## src/rtl/song_pkg.sv

```systemverilog
`default_nettype none
// ============================================================================
// Module      : song_pkg
// Description : Shared types and default widths for the song sequencer.
// Revision    : 1.0 - initial release
// ============================================================================
package song_pkg;

    localparam int DEF_TICK_DIV = 100000;
    localparam int DEF_ADDR_W   = 8;
    localparam int DEF_PITCH_W  = 7;
    localparam int DEF_DUR_W    = 8;

    typedef enum logic [2:0] {
        ST_IDLE     = 3'd0,
        ST_FETCH    = 3'd1,
        ST_WAIT_ROM = 3'd2,
        ST_PLAYING  = 3'd3,
        ST_PAUSED   = 3'd4,
        ST_DONE     = 3'd5
    } seq_state_t;

    // Layout of one note ROM word at the default widths: pitch 0 is a rest,
    // duration 0 marks the end of the song.
    typedef struct packed {
        logic [DEF_PITCH_W-1:0] pitch;
        logic [DEF_DUR_W-1:0]   dur;
    } note_t;

    function automatic int cnt_width(input int n);
        return (n > 1) ? $clog2(n) : 1;
    endfunction

endpackage
`default_nettype wire

```

## src/rtl/song_sequencer_tick_divider.sv

```systemverilog
`default_nettype none
// ============================================================================
// Module      : tick_divider
// Description : Free-running modulo-TICK_DIV counter with enable and clear;
//               emits a one-cycle tick on the last count of each period.
// Revision    : 1.0 - initial release
// ============================================================================
module tick_divider
    import song_pkg::*;
#(
    parameter int TICK_DIV = DEF_TICK_DIV
) (
    input  logic clk,
    input  logic rst,
    input  logic en,
    input  logic clr,
    output logic tick
);

    localparam int              CNT_W = cnt_width(TICK_DIV);
    localparam logic [CNT_W-1:0] LAST = CNT_W'(TICK_DIV - 1);

    logic [CNT_W-1:0] count_q;
    logic [CNT_W-1:0] count_d;

    always_comb begin
        count_d = count_q;
        tick    = 1'b0;
        if (clr) begin
            count_d = '0;
        end else if (en) begin
            if (count_q == LAST) begin
                count_d = '0;
                tick    = 1'b1;
            end else begin
                count_d = count_q + 1'b1;
            end
        end
    end

    always_ff @(posedge clk or negedge rst) begin
        if (!rst) begin
            count_q <= '0;
        end else begin
            count_q <= count_d;
        end
    end

endmodule
`default_nettype wire

```

## src/rtl/song_sequencer.sv

```systemverilog
`default_nettype none
// ============================================================================
// Module      : song_sequencer
// Description : Walks a synchronous note ROM, times each note in divided
//               ticks and drives play / song_done / reset_player strobes.
//               Define SONG_SEQ_LOOP_EN to auto-replay after the end marker.
// Revision    : 1.0 - initial release
// ============================================================================
module song_sequencer
    import song_pkg::*;
#(
    parameter int TICK_DIV = DEF_TICK_DIV,
    parameter int ADDR_W   = DEF_ADDR_W,
    parameter int PITCH_W  = DEF_PITCH_W,
    parameter int DUR_W    = DEF_DUR_W
) (
    input  logic                     clk,
    input  logic                     rst,
    input  logic                     start_pause,
    input  logic                     restart,
    output logic [ADDR_W-1:0]        note_addr,
    input  logic [PITCH_W+DUR_W-1:0] note_data,
    output logic [PITCH_W-1:0]       pitch,
    output logic                     note_on,
    output logic                     play,
    output logic                     song_done,
    output logic                     reset_player
);

    localparam logic [ADDR_W-1:0] ADDR_LAST = '1;

    seq_state_t         state_q, state_d;
    logic [ADDR_W-1:0]  addr_q, addr_d;
    logic [DUR_W-1:0]   dur_q, dur_d;
    logic [PITCH_W-1:0] cur_pitch_q, cur_pitch_d;
    logic [PITCH_W-1:0] pitch_q, pitch_d;
    logic               note_on_q, note_on_d;
    logic               play_q, play_d;
    logic               song_done_q, song_done_d;
    logic               reset_player_q, reset_player_d;
    logic               rst_seen_q, rst_seen_d;

    logic               div_en;
    logic               div_clr;
    logic               tick;
    logic [PITCH_W-1:0] rom_pitch;
    logic [DUR_W-1:0]   rom_dur;

    assign rom_pitch = note_data[PITCH_W+DUR_W-1:DUR_W];
    assign rom_dur   = note_data[DUR_W-1:0];

    tick_divider #(
        .TICK_DIV (TICK_DIV)
    ) u_tick_divider (
        .clk  (clk),
        .rst  (rst),
        .en   (div_en),
        .clr  (div_clr),
        .tick (tick)
    );

    always_comb begin
        state_d        = state_q;
        addr_d         = addr_q;
        dur_d          = dur_q;
        cur_pitch_d    = cur_pitch_q;
        rst_seen_d     = 1'b1;
        reset_player_d = ~rst_seen_q;
        div_en         = (state_q == ST_PLAYING);
        // Divider phase survives only a pause; every new note starts at zero.
        div_clr        = (state_q != ST_PLAYING) && (state_q != ST_PAUSED);

        if (restart) begin
            state_d        = ST_IDLE;
            addr_d         = '0;
            dur_d          = '0;
            reset_player_d = 1'b1;
            div_clr        = 1'b1;
        end else begin
            case (state_q)
                ST_IDLE: begin
                    addr_d = '0;
                    if (start_pause) begin
                        state_d = ST_FETCH;
                    end
                end
                ST_FETCH: begin
                    state_d = ST_WAIT_ROM;
                end
                ST_WAIT_ROM: begin
                    cur_pitch_d = rom_pitch;
                    dur_d       = rom_dur;
                    state_d     = (rom_dur == '0) ? ST_DONE : ST_PLAYING;
                end
                ST_PLAYING: begin
                    if (tick) begin
                        dur_d = dur_q - 1'b1;
                    end
                    if (tick && (dur_q == DUR_W'(1))) begin
                        if (addr_q == ADDR_LAST) begin
                            state_d = ST_DONE;
                        end else begin
                            addr_d  = addr_q + 1'b1;
                            // A pause landing on the final tick resumes straight into the fetch.
                            state_d = start_pause ? ST_PAUSED : ST_FETCH;
                        end
                    end else if (start_pause) begin
                        state_d = ST_PAUSED;
                    end
                end
                ST_PAUSED: begin
                    if (start_pause) begin
                        state_d = (dur_q == '0) ? ST_FETCH : ST_PLAYING;
                    end
                end
                ST_DONE: begin
`ifdef SONG_SEQ_LOOP_EN
                    state_d        = ST_FETCH;
                    addr_d         = '0;
                    reset_player_d = 1'b1;
`else
                    state_d        = ST_DONE;
`endif
                end
                default: begin
                    state_d = ST_IDLE;
                    addr_d  = '0;
                end
            endcase
        end

        pitch_d     = (state_d == ST_PLAYING) ? cur_pitch_d : '0;
        note_on_d   = (state_d == ST_PLAYING) && (cur_pitch_d != '0);
        // play only bridges the inter-note gap once a note has actually sounded.
        play_d      = (state_d == ST_PLAYING) ||
                      (play_q && ((state_d == ST_FETCH) || (state_d == ST_WAIT_ROM)));
        song_done_d = (state_d == ST_DONE);
    end

    always_ff @(posedge clk or negedge rst) begin
        if (!rst) begin
            state_q        <= ST_IDLE;
            addr_q         <= '0;
            dur_q          <= '0;
            cur_pitch_q    <= '0;
            pitch_q        <= '0;
            note_on_q      <= 1'b0;
            play_q         <= 1'b0;
            song_done_q    <= 1'b0;
            reset_player_q <= 1'b0;
            rst_seen_q     <= 1'b0;
        end else begin
            state_q        <= state_d;
            addr_q         <= addr_d;
            dur_q          <= dur_d;
            cur_pitch_q    <= cur_pitch_d;
            pitch_q        <= pitch_d;
            note_on_q      <= note_on_d;
            play_q         <= play_d;
            song_done_q    <= song_done_d;
            reset_player_q <= reset_player_d;
            rst_seen_q     <= rst_seen_d;
        end
    end

    assign note_addr    = addr_q;
    assign pitch        = pitch_q;
    assign note_on      = note_on_q;
    assign play         = play_q;
    assign song_done    = song_done_q;
    assign reset_player = reset_player_q;

endmodule
`default_nettype wire

```

## config.mk

```make
export PLATFORM = asap7
export DESIGN_NAME = song_sequencer
export DESIGN_NICKNAME = d
export VERILOG_FILES = /design/src/rtl/song_pkg.sv /design/src/rtl/song_sequencer_tick_divider.sv /design/src/rtl/song_sequencer.sv
export SDC_FILE = /design/constraint.sdc
export NUM_CORES = 1
export LEC_CHECK = 0
export BUFFER_PORTS_ARGS = -buffer_cell BUFx2_ASAP7_75t_R
export CAP_MARGIN = 20
export CORE_MARGIN = 2
export CORE_UTILIZATION = 45
export CORNER = WC
export DETAILED_ROUTE_END_ITERATION = 8
export GPL_ROUTABILITY_DRIVEN = 0
export MAX_ROUTING_LAYER = M5
export PLACE_DENSITY_LB_ADDON = 0.05
export RECOVER_POWER = 25
export SETUP_SLACK_MARGIN = 20.0
export SYNTH_ARGS = -nofsm -noshare
export SYNTH_HDL_FRONTEND = slang
export SYNTH_SLANG_ARGS = --single-unit
```

## constraint.sdc

```tcl
# times in ps, capacitances in fF
create_clock -name clk -period 790 [get_ports clk]
set_input_delay 39.5 -clock clk [delete_from_list [all_inputs] [get_ports clk]]
set_output_delay 39.5 -clock clk [all_outputs]
set_load 3 [all_outputs]
```

## asap7_excerpts/config.mk

```make
# Excerpt of asap7/config.mk
# The design's config.mk overrides what is set with ?=.
export DONT_USE_CELLS          = *x1p*_ASAP7* *xp*_ASAP7*
export DONT_USE_CELLS          += SDF* ICG*
export MIN_ROUTING_LAYER       ?= M2
export MIN_CLK_ROUTING_LAYER   ?= M4
export MAX_ROUTING_LAYER       ?= M7
```

## asap7_excerpts/tech.lef

```lef
# Excerpt of asap7/lef/asap7_tech_1x_201209.lef
LAYER M1
  TYPE ROUTING ;
  DIRECTION VERTICAL ;
  PITCH 0.036 ;
  WIDTH 0.018 ;
END M1
LAYER M2
  TYPE ROUTING ;
  DIRECTION HORIZONTAL ;
  WIDTH 0.018 ;
  PITCH 0.045 0.036 ;
END M2
LAYER M3
  TYPE ROUTING ;
  DIRECTION VERTICAL ;
  PITCH 0.036 ;
  WIDTH 0.018 ;
END M3
LAYER M4
  TYPE ROUTING ;
  DIRECTION HORIZONTAL ;
  PITCH 0.048 ;
  WIDTH 0.024 ;
END M4
LAYER M5
  TYPE ROUTING ;
  DIRECTION VERTICAL ;
  PITCH 0.048 ;
  WIDTH 0.024 ;
END M5
LAYER M6
  TYPE ROUTING ;
  DIRECTION HORIZONTAL ;
  PITCH 0.064 ;
  WIDTH 0.032 ;
END M6
LAYER M7
  TYPE ROUTING ;
  DIRECTION VERTICAL ;
  PITCH 0.064 ;
  WIDTH 0.032 ;
  TYPE ROUTING ;
  DIRECTION VERTICAL ;
END M7
# Excerpt of asap7/lef/asap7sc7p5t_28_R_1x_220121a.lef
SITE asap7sc7p5t
  CLASS CORE ;
  SIZE 0.054 BY 0.270 ;
END asap7sc7p5t
```

## asap7_excerpts/setRC.tcl

```tcl
# Excerpt of asap7/setRC.tcl
# Resistance in kohm and capacitance in fF, per um of wire. Final timing uses extracted values instead.
set_layer_rc -layer M2 -resistance 4.62311E-02 -capacitance 1.84542E-01
set_layer_rc -layer M3 -resistance 3.63251E-02 -capacitance 1.53955E-01
set_layer_rc -layer M4 -resistance 2.03083E-02 -capacitance 1.89434E-01
set_layer_rc -layer M5 -resistance 1.93005E-02 -capacitance 1.71593E-01
set_layer_rc -layer M6 -resistance 1.18619E-02 -capacitance 1.76146E-01
set_layer_rc -layer M7 -resistance 1.25311E-02 -capacitance 1.47030E-01
set_wire_rc -signal -resistance 3.23151E-02 -capacitance 1.73323E-01
set_wire_rc -clock -resistance 5.13971E-02 -capacitance 1.44549E-01
```

## asap7_excerpts/cells.lib

```liberty
/* Parts of the Liberty data used for synthesis and timing (excerpt, values as in the source).
   Cells: for some kinds of gate, the type with the most total area after synthesis. It also covers
   part of the worst setup path after synthesis. Delay tables are given for some arcs of that path,
   cut to the rows and columns near its slews and loads. Units and nominal conditions, the same in
   each file, are given once. Everything else is left out. */
/* asap7/lib/NLDM/asap7sc7p5t_AO_RVT_SS_nldm_211120.lib.gz */
library (asap7sc7p5t_AO_RVT_SS_nldm_211120) {
  delay_model : table_lookup;
  capacitive_load_unit (1,ff);
  leakage_power_unit : "1pW";
  time_unit : "1ps";
  voltage_unit : "1V";
  nom_temperature : 100;
  nom_voltage : 0.63;
  operating_conditions (PVT_0P63V_100C) {
    process : 1;
    temperature : 100;
    voltage : 0.63;
  }
  lu_table_template (delay_template_7x7_x1) {
    variable_1 : input_net_transition;
    variable_2 : total_output_net_capacitance;
  }
  cell (AO21x1_ASAP7_75t_R) {
    area : 0.08748;
    leakage_power () {
      value : 1595.57;
    }
    pin (Y) {
      direction : output;
      function : "(A1 * A2) + (B)";
      max_capacitance : 46.08;
      timing () {
        related_pin : "A2";
        timing_sense : positive_unate;
        timing_type : combinational;
        cell_fall (delay_template_7x7_x1) {
          index_1 ("5, 10, 20");
          index_2 ("0.72, 1.44, 2.88");
          values ( \
            "28.6796, 33.2512, 41.1163", \
            "29.8134, 34.3991, 42.2846", \
            "32.7014, 37.2763, 45.1823" \
          );
        }
      }
    }
    pin (A1) {
      direction : input;
      capacitance : 0.514506;
      rise_capacitance : 0.514506;
      fall_capacitance : 0.50706;
    }
    pin (A2) {
      direction : input;
      capacitance : 0.528252;
      rise_capacitance : 0.528014;
      fall_capacitance : 0.528252;
    }
    pin (B) {
      direction : input;
      capacitance : 0.529141;
      rise_capacitance : 0.525341;
      fall_capacitance : 0.529141;
    }
  }
}
/* asap7/lib/NLDM/asap7sc7p5t_INVBUF_RVT_SS_nldm_220122.lib.gz */
library (asap7sc7p5t_INVBUF_RVT_SS_nldm_211120) {
  lu_table_template (delay_template_7x7_x1) {
    variable_1 : input_net_transition;
    variable_2 : total_output_net_capacitance;
  }
  cell (BUFx3_ASAP7_75t_R) {
    area : 0.08748;
    pin (Y) {
      direction : output;
      function : "A";
      max_capacitance : 92.16;
      timing () {
        related_pin : "A";
        timing_sense : positive_unate;
        timing_type : combinational;
        cell_rise (delay_template_7x7_x1) {
          index_1 ("5, 10, 20");
          index_2 ("1.44, 2.88");
          values ( \
            "21.6123, 25.3873", \
            "23.3848, 27.1437", \
            "27.1431, 30.8771" \
          );
        }
      }
    }
    pin (A) {
      direction : input;
      capacitance : 0.587707;
      rise_capacitance : 0.587656;
      fall_capacitance : 0.587707;
    }
  }
  cell (BUFx6f_ASAP7_75t_R) {
    area : 0.1458;
    pin (Y) {
      direction : output;
      function : "A";
      max_capacitance : 184.32;
      timing () {
        related_pin : "A";
        timing_sense : positive_unate;
        timing_type : combinational;
        cell_fall (delay_template_7x7_x1) {
          index_1 ("10, 20, 40");
          index_2 ("2.88, 5.76");
          values ( \
            "25.3251, 28.6431", \
            "28.8082, 32.1925", \
            "35.6888, 39.0962" \
          );
        }
      }
    }
    pin (A) {
      direction : input;
      capacitance : 1.11924;
      rise_capacitance : 1.11924;
      fall_capacitance : 1.11802;
    }
  }
}
/* asap7/lib/NLDM/asap7sc7p5t_OA_RVT_SS_nldm_211120.lib.gz */
library (asap7sc7p5t_OA_RVT_SS_nldm_211120) {
  lu_table_template (delay_template_7x7_x1) {
    variable_1 : input_net_transition;
    variable_2 : total_output_net_capacitance;
  }
  cell (OA21x2_ASAP7_75t_R) {
    area : 0.10206;
    leakage_power () {
      value : 2495.68;
    }
    pin (Y) {
      direction : output;
      function : "(A1 * B) + (A2 * B)";
      max_capacitance : 92.16;
    }
    pin (A1) {
      direction : input;
      capacitance : 0.513005;
      rise_capacitance : 0.508331;
      fall_capacitance : 0.513005;
    }
    pin (A2) {
      direction : input;
      capacitance : 0.542924;
      rise_capacitance : 0.542924;
      fall_capacitance : 0.542145;
    }
    pin (B) {
      direction : input;
      capacitance : 0.531608;
      rise_capacitance : 0.531608;
      fall_capacitance : 0.525547;
    }
  }
  cell (OAI21x1_ASAP7_75t_R) {
    area : 0.11664;
    pin (Y) {
      direction : output;
      function : "(!A1 * !A2) + (!B)";
      max_capacitance : 46.08;
      timing () {
        related_pin : "A1";
        timing_sense : negative_unate;
        timing_type : combinational;
        cell_rise (delay_template_7x7_x1) {
          index_1 ("10, 20");
          index_2 ("0.72, 1.44");
          values ( \
            "16.5229, 21.1769", \
            "19.5484, 24.2141" \
          );
        }
      }
    }
    pin (A1) {
      direction : input;
      capacitance : 1.02824;
      rise_capacitance : 1.02824;
      fall_capacitance : 1.01848;
    }
    pin (A2) {
      direction : input;
      capacitance : 0.874367;
      rise_capacitance : 0.874367;
      fall_capacitance : 0.872499;
    }
    pin (B) {
      direction : input;
      capacitance : 1.16756;
      rise_capacitance : 1.16664;
      fall_capacitance : 1.16756;
    }
  }
}
/* asap7/lib/NLDM/asap7sc7p5t_SEQ_RVT_SS_nldm_220123.lib */
library (asap7sc7p5t_SEQ_RVT_SS_nldm_220123) {
  lu_table_template (delay_template_7x7) {
    variable_1 : input_net_transition;
    variable_2 : total_output_net_capacitance;
  }
  cell (DFFASRHQNx1_ASAP7_75t_R) {
    area : 0.37908;
    leakage_power () {
      value : 4004.39;
    }
    pin (QN) {
      direction : output;
      function : "IQN";
      max_capacitance : 46.08;
      timing () {
        related_pin : "CLK";
        timing_sense : non_unate;
        timing_type : rising_edge;
        cell_fall (delay_template_7x7) {
          index_1 ("5, 10, 20");
          index_2 ("1.44, 2.88, 5.76");
          values ( \
            "89.6984, 103.894, 124.444", \
            "91.5516, 105.75, 126.286", \
            "95.2297, 109.433, 129.978" \
          );
        }
      }
    }
    pin (CLK) {
      direction : input;
      capacitance : 0.433982;
      rise_capacitance : 0.433982;
      fall_capacitance : 0.433396;
    }
    pin (D) {
      direction : input;
      capacitance : 0.527811;
      rise_capacitance : 0.527811;
      fall_capacitance : 0.521693;
    }
    pin (RESETN) {
      direction : input;
      capacitance : 0.704025;
      rise_capacitance : 0.704025;
      fall_capacitance : 0.701066;
    }
    pin (SETN) {
      direction : input;
      capacitance : 1.02641;
      rise_capacitance : 1.02641;
      fall_capacitance : 1.0259;
    }
    ff (IQN,IQNN) {
      clear : "!SETN";
      clocked_on : "CLK";
      next_state : "!D";
      preset : "!RESETN";
    }
  }
}
/* asap7/lib/NLDM/asap7sc7p5t_SIMPLE_RVT_SS_nldm_211120.lib.gz */
library (asap7sc7p5t_SIMPLE_RVT_SS_nldm_211120) {
  lu_table_template (delay_template_7x7_x1) {
    variable_1 : input_net_transition;
    variable_2 : total_output_net_capacitance;
  }
  cell (AND3x1_ASAP7_75t_R) {
    area : 0.08748;
    leakage_power () {
      value : 1507.8;
    }
    pin (Y) {
      direction : output;
      function : "(A * B * C)";
      max_capacitance : 46.08;
    }
    pin (A) {
      direction : input;
      capacitance : 0.548668;
      rise_capacitance : 0.547046;
      fall_capacitance : 0.548668;
    }
    pin (B) {
      direction : input;
      capacitance : 0.511133;
      rise_capacitance : 0.511133;
      fall_capacitance : 0.501984;
    }
    pin (C) {
      direction : input;
      capacitance : 0.510343;
      rise_capacitance : 0.510343;
      fall_capacitance : 0.499426;
    }
  }
  cell (NAND2x1_ASAP7_75t_R) {
    area : 0.08748;
    leakage_power () {
      value : 1019.9;
    }
    pin (Y) {
      direction : output;
      function : "(!A) + (!B)";
      max_capacitance : 46.08;
    }
    pin (A) {
      direction : input;
      capacitance : 0.924899;
      rise_capacitance : 0.924899;
      fall_capacitance : 0.89242;
    }
    pin (B) {
      direction : input;
      capacitance : 0.924444;
      rise_capacitance : 0.924352;
      fall_capacitance : 0.924444;
    }
  }
  cell (OR5x1_ASAP7_75t_R) {
    area : 0.11664;
    pin (Y) {
      direction : output;
      function : "(A) + (B) + (C) + (D) + (E)";
      max_capacitance : 46.08;
      timing () {
        related_pin : "E";
        timing_sense : positive_unate;
        timing_type : combinational;
        cell_fall (delay_template_7x7_x1) {
          index_1 ("5, 10, 20");
          index_2 ("0.72, 1.44");
          values ( \
            "70.6392, 77.7301", \
            "71.802, 78.8959", \
            "73.7134, 80.7947" \
          );
        }
      }
    }
    pin (A) {
      direction : input;
      capacitance : 0.483058;
      rise_capacitance : 0.483058;
      fall_capacitance : 0.480976;
    }
    pin (B) {
      direction : input;
      capacitance : 0.434739;
      rise_capacitance : 0.428503;
      fall_capacitance : 0.434739;
    }
    pin (C) {
      direction : input;
      capacitance : 0.433194;
      rise_capacitance : 0.425076;
      fall_capacitance : 0.433194;
    }
    pin (D) {
      direction : input;
      capacitance : 0.434474;
      rise_capacitance : 0.424912;
      fall_capacitance : 0.434474;
    }
    pin (E) {
      direction : input;
      capacitance : 0.47167;
      rise_capacitance : 0.461119;
      fall_capacitance : 0.47167;
    }
  }
}
```

* Word-level counts from Yosys, hierarchy flattened
Cells that the tools add are included.
** Word-level totals
- Input port bits :: 19
- Word-level logic and storage cells :: 76
- Output and inout bits :: 19
- Register bits after elaboration :: 55
** Operators by class
- Eq/ne operators :: 18
- Reduce and logical (&&, ||, !) cells :: 15
- Add/sub/neg operators :: 3
- Multiplexer cells :: 28
- Bitwise operators :: 1
** Operators by type and width (number)
- 17-bit two-way mux :: 3
- 8-bit two-way mux :: 5
- 8-bit one-hot mux with 2 select lines :: 2
- 3-bit two-way mux :: 8
- 7-bit two-way mux :: 3
- 3-bit one-hot mux with 6 select lines :: 1
- 17-bit by 1-bit adder with 17-bit output (second input constant) :: 1
- 17-bit == test (second input constant) :: 1
- 8-bit logical NOT :: 2
- 3-bit by 2-bit == test with 1-bit output (second input constant) :: 4
- 3-bit == test (second input constant) :: 3
- 3-bit by 2-bit inequality test with 1-bit output (second input constant) :: 3
- 8-bit by 1-bit adder with 8-bit output (second input constant) :: 1
- 8-bit by 1-bit == test with 1-bit output (second input constant) :: 1
- 8-bit == test (second input constant) :: 1
- 8-bit by 1-bit subtractor with 8-bit output (second input constant) :: 1
- 7-bit nonzero test :: 1
- 3-bit by 1-bit == test with 1-bit output (second input constant) :: 2
- 3-bit inequality test (second input constant) :: 2
- 1-bit two-way mux :: 5
- 1-bit logical AND :: 4
- 4-bit OR reduction :: 1
- 3-bit logical NOT :: 1
- 3-bit AND reduction :: 1
- 7 further kinds :: 8

* Logic depth before layout (Yosys ltp)
- Word-level depth :: 12
- Depth in mapped cells :: 10
- Depth with buffers taken out :: 6

* Hierarchy
Synthesis repeated with hierarchy kept, for this count alone.
** Unflattened totals
- Cells, all modules :: 324
- Area total of the unflattened synthesis :: 46.423 um^2
** Modules (own cells, without submodules)
- song_sequencer :: area an instance 32.149 um^2, times used 1, sequential area each 14.405 um^2, cells an instance 230
- tick_divider :: area an instance 14.274 um^2, times used 1, sequential area each 6.444 um^2, cells an instance 94

* Least setup slack after synthesis
No wires, ideal clock.
- Kind :: reg2reg
- From :: register u_tick_divider.count_q[7]
- To :: register addr_q[5], in the netlist note_addr[5]
- Data arrival time :: 505.4 ps
- Period minus slack after synthesis :: 538.4 ps
- Setup time :: 33.0 ps
- Path slack :: 251.6 ps
- Buffers on the path :: 3
- Stages on the path, launching flop included :: 10
- Cells stage by stage :: DFFASRHQNx1 > OR3x1 > OR5x1 > OR5x1 > BUFx6f > AO21x1 > BUFx6f > OAI21x1 > OA211x2 > BUFx3
** On the way
- Longest elaborated chain between the ends :: 7
** Ends and longest elaborated chain
- start, declared :: line song_sequencer_tick_divider.sv:23 : logic [CNT_W-1:0] count_q;
- start signal, assigned :: line song_sequencer_tick_divider.sv:45 : count_q <= count_d;
- 17-bit == test :: line song_sequencer_tick_divider.sv:32 : if (count_q == LAST) begin
- 1-bit two-way mux :: line song_sequencer_tick_divider.sv:32
- 1-bit two-way mux :: line song_sequencer_tick_divider.sv:31 : end else if (en) begin
- 1-bit two-way mux :: line song_sequencer_tick_divider.sv:29 : if (clr) begin
- 1-bit logical AND :: line song_sequencer.sv:99 : if (tick && (dur_q == DUR_W'(1))) begin
- 3-bit by 2-bit inequality test with 1-bit output (no line)
- 3-bit AND reduction (no line)
- end signal, assigned :: line song_sequencer.sv:154 : addr_q <= addr_d;
- end, declared :: line song_sequencer.sv:33 : logic [ADDR_W-1:0] addr_q, addr_d;
Every way passes these cells.
A chain may end at the register's enable or synchronous reset.

* Worst setup path in the final report
- From :: register state_q[2]
- To :: register addr_q[1], in the netlist note_addr[1]
** On the way
- Longest elaborated chain between the ends :: 7
- Elaborated cells between the ends (all ways) :: 19
- Those cells by class :: eq/ne: 10; mux: 5; reduce/logical: 4
** Ends and longest elaborated chain
- start, declared :: line song_sequencer.sv:32 : seq_state_t state_q, state_d;
- start signal, assigned :: line song_sequencer.sv:153 : state_q <= state_d;
- 3-bit by 2-bit inequality test with 1-bit output / 3-bit inequality test (equally long branches) :: line song_sequencer.sv:71 : div_clr = (state_q != ST_PLAYING) && (state_q != ST_PAUSED);
- 1-bit logical AND :: line song_sequencer.sv:71
- 1-bit two-way mux :: line song_sequencer.sv:73 : if (restart) begin
- 1-bit two-way mux :: line song_sequencer_tick_divider.sv:29
- 1-bit logical AND :: line song_sequencer.sv:99
- 3-bit by 2-bit inequality test with 1-bit output (no line)
- 3-bit AND reduction (no line)
Several ways; a longest one is shown, not always the timed one.

* Use of the excerpt's cells after synthesis
** Instances and area
- DFFASRHQNx1 :: number 55, total area 20.849 um^2
- OA21x2 :: number 31, total area 3.164 um^2
- OAI21x1 :: number 22, total area 2.566 um^2
- AO21x1 :: number 28, total area 2.449 um^2
- AND3x1 :: number 18, total area 1.575 um^2
- NAND2x1 :: number 17, total area 1.487 um^2
- BUFx6f :: number 7, total area 1.021 um^2
- OR5x1 :: number 4, total area 0.467 um^2
- BUFx3 :: number 3, total area 0.262 um^2
- other types (28) :: number 151, total area 13.355 um^2
- all cells :: number 336, total area 47.195 um^2

* Worst setup path after synthesis, arc by arc
No wires, ideal clock.
** Start of the path
- Kind :: reg2reg
- Launch clock arrival :: 0.0 ps
** Arc by arc
- DFFASRHQNx1 :: timing arc CLK->QN, edges rise->fall, slew at the input 0.0 ps, fanout 6, load capacitance 4.41 fF, arc delay 113.0 ps
- OR3x1 :: timing arc A->Y, edges fall->fall, slew at the input 74.4 ps, fanout 1, load capacitance 0.47 fF, arc delay 54.8 ps
- OR5x1 :: timing arc E->Y, edges fall->fall, slew at the input 18.1 ps, fanout 3, load capacitance 1.40 fF, arc delay 80.1 ps
- OR5x1 :: timing arc D->Y, edges fall->fall, slew at the input 33.8 ps, fanout 1, load capacitance 1.12 fF, arc delay 78.8 ps
- BUFx6f :: timing arc A->Y, edges fall->fall, slew at the input 30.6 ps, fanout 6, load capacitance 4.43 fF, arc delay 34.3 ps
- AO21x1 :: timing arc A2->Y, edges fall->fall, slew at the input 15.2 ps, fanout 1, load capacitance 1.12 fF, arc delay 33.8 ps
- BUFx6f :: timing arc A->Y, edges fall->fall, slew at the input 19.2 ps, fanout 7, load capacitance 4.95 fF, arc delay 31.0 ps
- OAI21x1 :: timing arc A1->Y, edges fall->rise, slew at the input 15.7 ps, fanout 1, load capacitance 0.36 fF, arc delay 15.9 ps
- OA211x2 :: timing arc B->Y, edges rise->rise, slew at the input 24.3 ps, fanout 1, load capacitance 0.59 fF, arc delay 40.2 ps
- BUFx3 :: timing arc A->Y, edges rise->rise, slew at the input 16.7 ps, fanout 1, load capacitance 0.53 fF, arc delay 23.5 ps
** End of the path
- Data arrival time :: 505.4 ps
- Data required time :: 757.0 ps
- Path slack :: 251.6 ps

==> impl_metrics.ini <==
[run_status]
outcome = complete, no violations

[logic_synthesis]
syn_avg_cell_area_sq_um = 0.140
ys_types = 37
synthArstFlopShare = 1.00
netlist_top_cells_count = DFFASRHQNx1 (55), OA21x2 (31), INVx1 (30)
ys.flop_type = DFFASRHQNx1
mappedNetlistArea_sq_um = 47.2
ys_seq_area_frac = 0.442
post-synth-top-area-fraction = 0.442
ys_ff_latch = 55
synthCells = 336
synth_most_common_cell = DFFASRHQNx1
synth_area_leaders = DFFASRHQNx1 (44%), OA21x2 (6.7%), OAI21x1 (5.4%), AO21x1 (5.2%), AND3x1 (3.3%)
yosysTopAreaCell = DFFASRHQNx1
yosys_warnings = 1

[cts]
cts_tree = built
cts_sinks = 55
clock_path_buffers = 2
htreeDepth = 2
numCtsBuffers = 5
root_buffer = BUFx2
path_clk_slew_ps = 80
clock_latency_ps = 92

[detailed_routing]
wl_m2_um = 391
dr.pass1.iters = 4
drtIter0Drc = 135
wirelength_um = 921
vias = 3384
routed-wl-m4_um = 69
antenna_left = 0
m3_length_um = 435
drc = 0
vias_per_cell = 6.60
routedWlPerCell_um = 1.80

[worst_setup_path]
worstReg2RegStart = state_q[2]
worstSetupEndpointType = flip-flop
crit_arrival_ps = 676
reg2reg_to = note_addr[1]
critPathSlowestCell = DFFASRHQNx1
path_delay_family = simple AND/OR/NAND/NOR gates
startpoint_type = flip-flop
cp_num_buf_inv = 1
r2r_slack_ps = 208
reg2reg_depth = 6
worstPathMaxFanout = 13
worstPathCellList = INVx1 > OR4x2 > OR5x1 > AO21x1 > OA211x2 > OR2x2
worstSetupPathType = flip-flop to flip-flop
worst_ep_required_time_ps = 885
critPathMaxStageDelay_ps = 146

[timing]
min_period_over_period = 0.736
post-route-min-period_ps = 582
hold_violations = 0
hold_ws_ps = 12.6
max_freq_ghz = 1.72
finalSetupViolCount = 0
max_slew_margin = 0.419
fin_ws_ps = 208
rsz0062_at_grt = no
tightest_slew_ps = 186
tns_ps = 0
slew_violations = 0
clock_skew_ps = 11.0

[floorplanning]
start_util = 0.465
io_pins = 38
die_h_um = 14.2
die_w_um = 14.2
core_sq_um = 101
die_area_sq_um = 203
rows = 37

[pwr]
p_int_mw = 0.0732
power_density_nw_per_um2 = 2150
seq_power_share = 0.471
p_sw_frac = 0.371
max-vdd-ir-drop_mv = 1.21
leakage_nw = 559
combPwrFrac = 0.292
clkPwrFrac = 0.237
p_sw_mw = 0.0435

[global_route]
grt.overflow.total = 0
grt_pass1_wl_um = 1510
grt_pass1_vias = 3069
grtUsageTotal = 0.0741
grt_max_degree = 25

[job]
maxCapViolCount = 0

[final_layout]
fin_cells = 513
drive_above_1_share = 0.326
final_area_sq_um = 54.6
antennaDiodeCount = 0
finalNetCount = 457
syn_to_final_growth_pct = 15.7

[min_path]
hold_path_class = input port to flip-flop
holdPathStages = 3
min_to = state_q[1]
min_from = restart

[placed_design]
placed_area_sq_um = 51.5
place.port_buffers = 37
dp_cells = 471
hpwl_um = 669
dp_slack_ps = 221
[per-stage QoR]
| step | total power, mW | util |
|---|---|---|
| floorplan | 0.0871 | - |
| detailed placement | 0.0888 | 0.508 |
| global route | 0.123 | 0.538 |
| CTS | 0.118 | 0.538 |
| global placement | 0.0884 | 0.508 |
| finish | 0.117 | 0.538 |
[final cells by class]
cell class | count | area [sq um]
Sequential cell | 55 | 20.8
Multi-Input combinational cell | 217 | 21.9
Tie cell | 56 | 2.45
Timing Repair Buffer | 72 | 5.25
Inverter | 31 | 1.37
Tap cell | 74 | 2.16
Fill cell | 585 | 46.8
Clock inverter | 3 | 0.233
Clock buffer | 5 | 0.365
[placed cells by master (no fill, tap or decap), drive strengths merged, types with 3 or more instances in the layout]
master	instances
BUF	77
TIEHI	56
DFFASRHQN	55
INV	34
OA21	31
AO21	28
OAI21	22
AND3	19
NAND2	17
OR3	14
NOR2	13
OR4	11
OR2	11
AND2	10
AND4	6
AOI21	5
OR5	5
OA211	4
OAI22	4
AO32	4
AND5	3
AOI22	3
[power by group through the flow]
stage                     Clock (mW)  Sequential, mW  Combinational [mW]
after floorplan                    0          0.0556              0.0315
after global placement             0          0.0565              0.0319
after detailed placement           0          0.0566              0.0321
after CTS                     0.0285          0.0552              0.0344
after global routing          0.0306          0.0557              0.0364
final                         0.0278          0.0552              0.0342
[worst max-delay path by stage]
stage                              start  slack [ps]  depth (start not counted)           end
3_5_place_dp                  state_q[2]         221                          6  note_addr[1]
5_1_grt                       state_q[2]         191                          6  note_addr[1]
3_3_place_gp                  state_q[2]         233                          6  note_addr[1]
6_report                      state_q[2]         208                          6  note_addr[1]
4_1_cts                       state_q[2]         209                          6  note_addr[1]
2_1_floorplan  u_tick_divider.count_q[7]         252                          9  note_addr[5]
[flip-flops by register name (all words and copies together) (netlist names)]
register and cells:
state_q 3, cur_pitch_q 7, u_tick_divider.count_q 17, song_done 1
dur_q 8, reset_player 1, pitch 7, note_addr 8
note_on 1, rst_seen_q 1, play 1
[layer usage]
metal,track usage,part of all wire
M2,0.141,0.42
M7,-,0
M5,0.0150,0.027
M3,0.107,0.47
M4,0.0158,0.075
M6,-,0
[worst min-delay path: cells and delay by family]
family	cells	cell delay (ps)
compound gates	1	39
buf+inv	2	60
[logic make-up after synthesis]
group	share of synthesized area
simple gates	0.221
compound gates	0.240
buf+inv	0.0930
flops	0.442
xor+xnor	0.00340
other cells	0.000927
[timing repair]
item / CTS / global route
setup buffers: 0 / 0
setup endpoints to repair: 0 / 0
hold buffers: 33 / 1
hold endpoints to repair: 56 / 1
resized for setup: 0 / 0
Note: power is estimated with default switching activity, not from simulation.
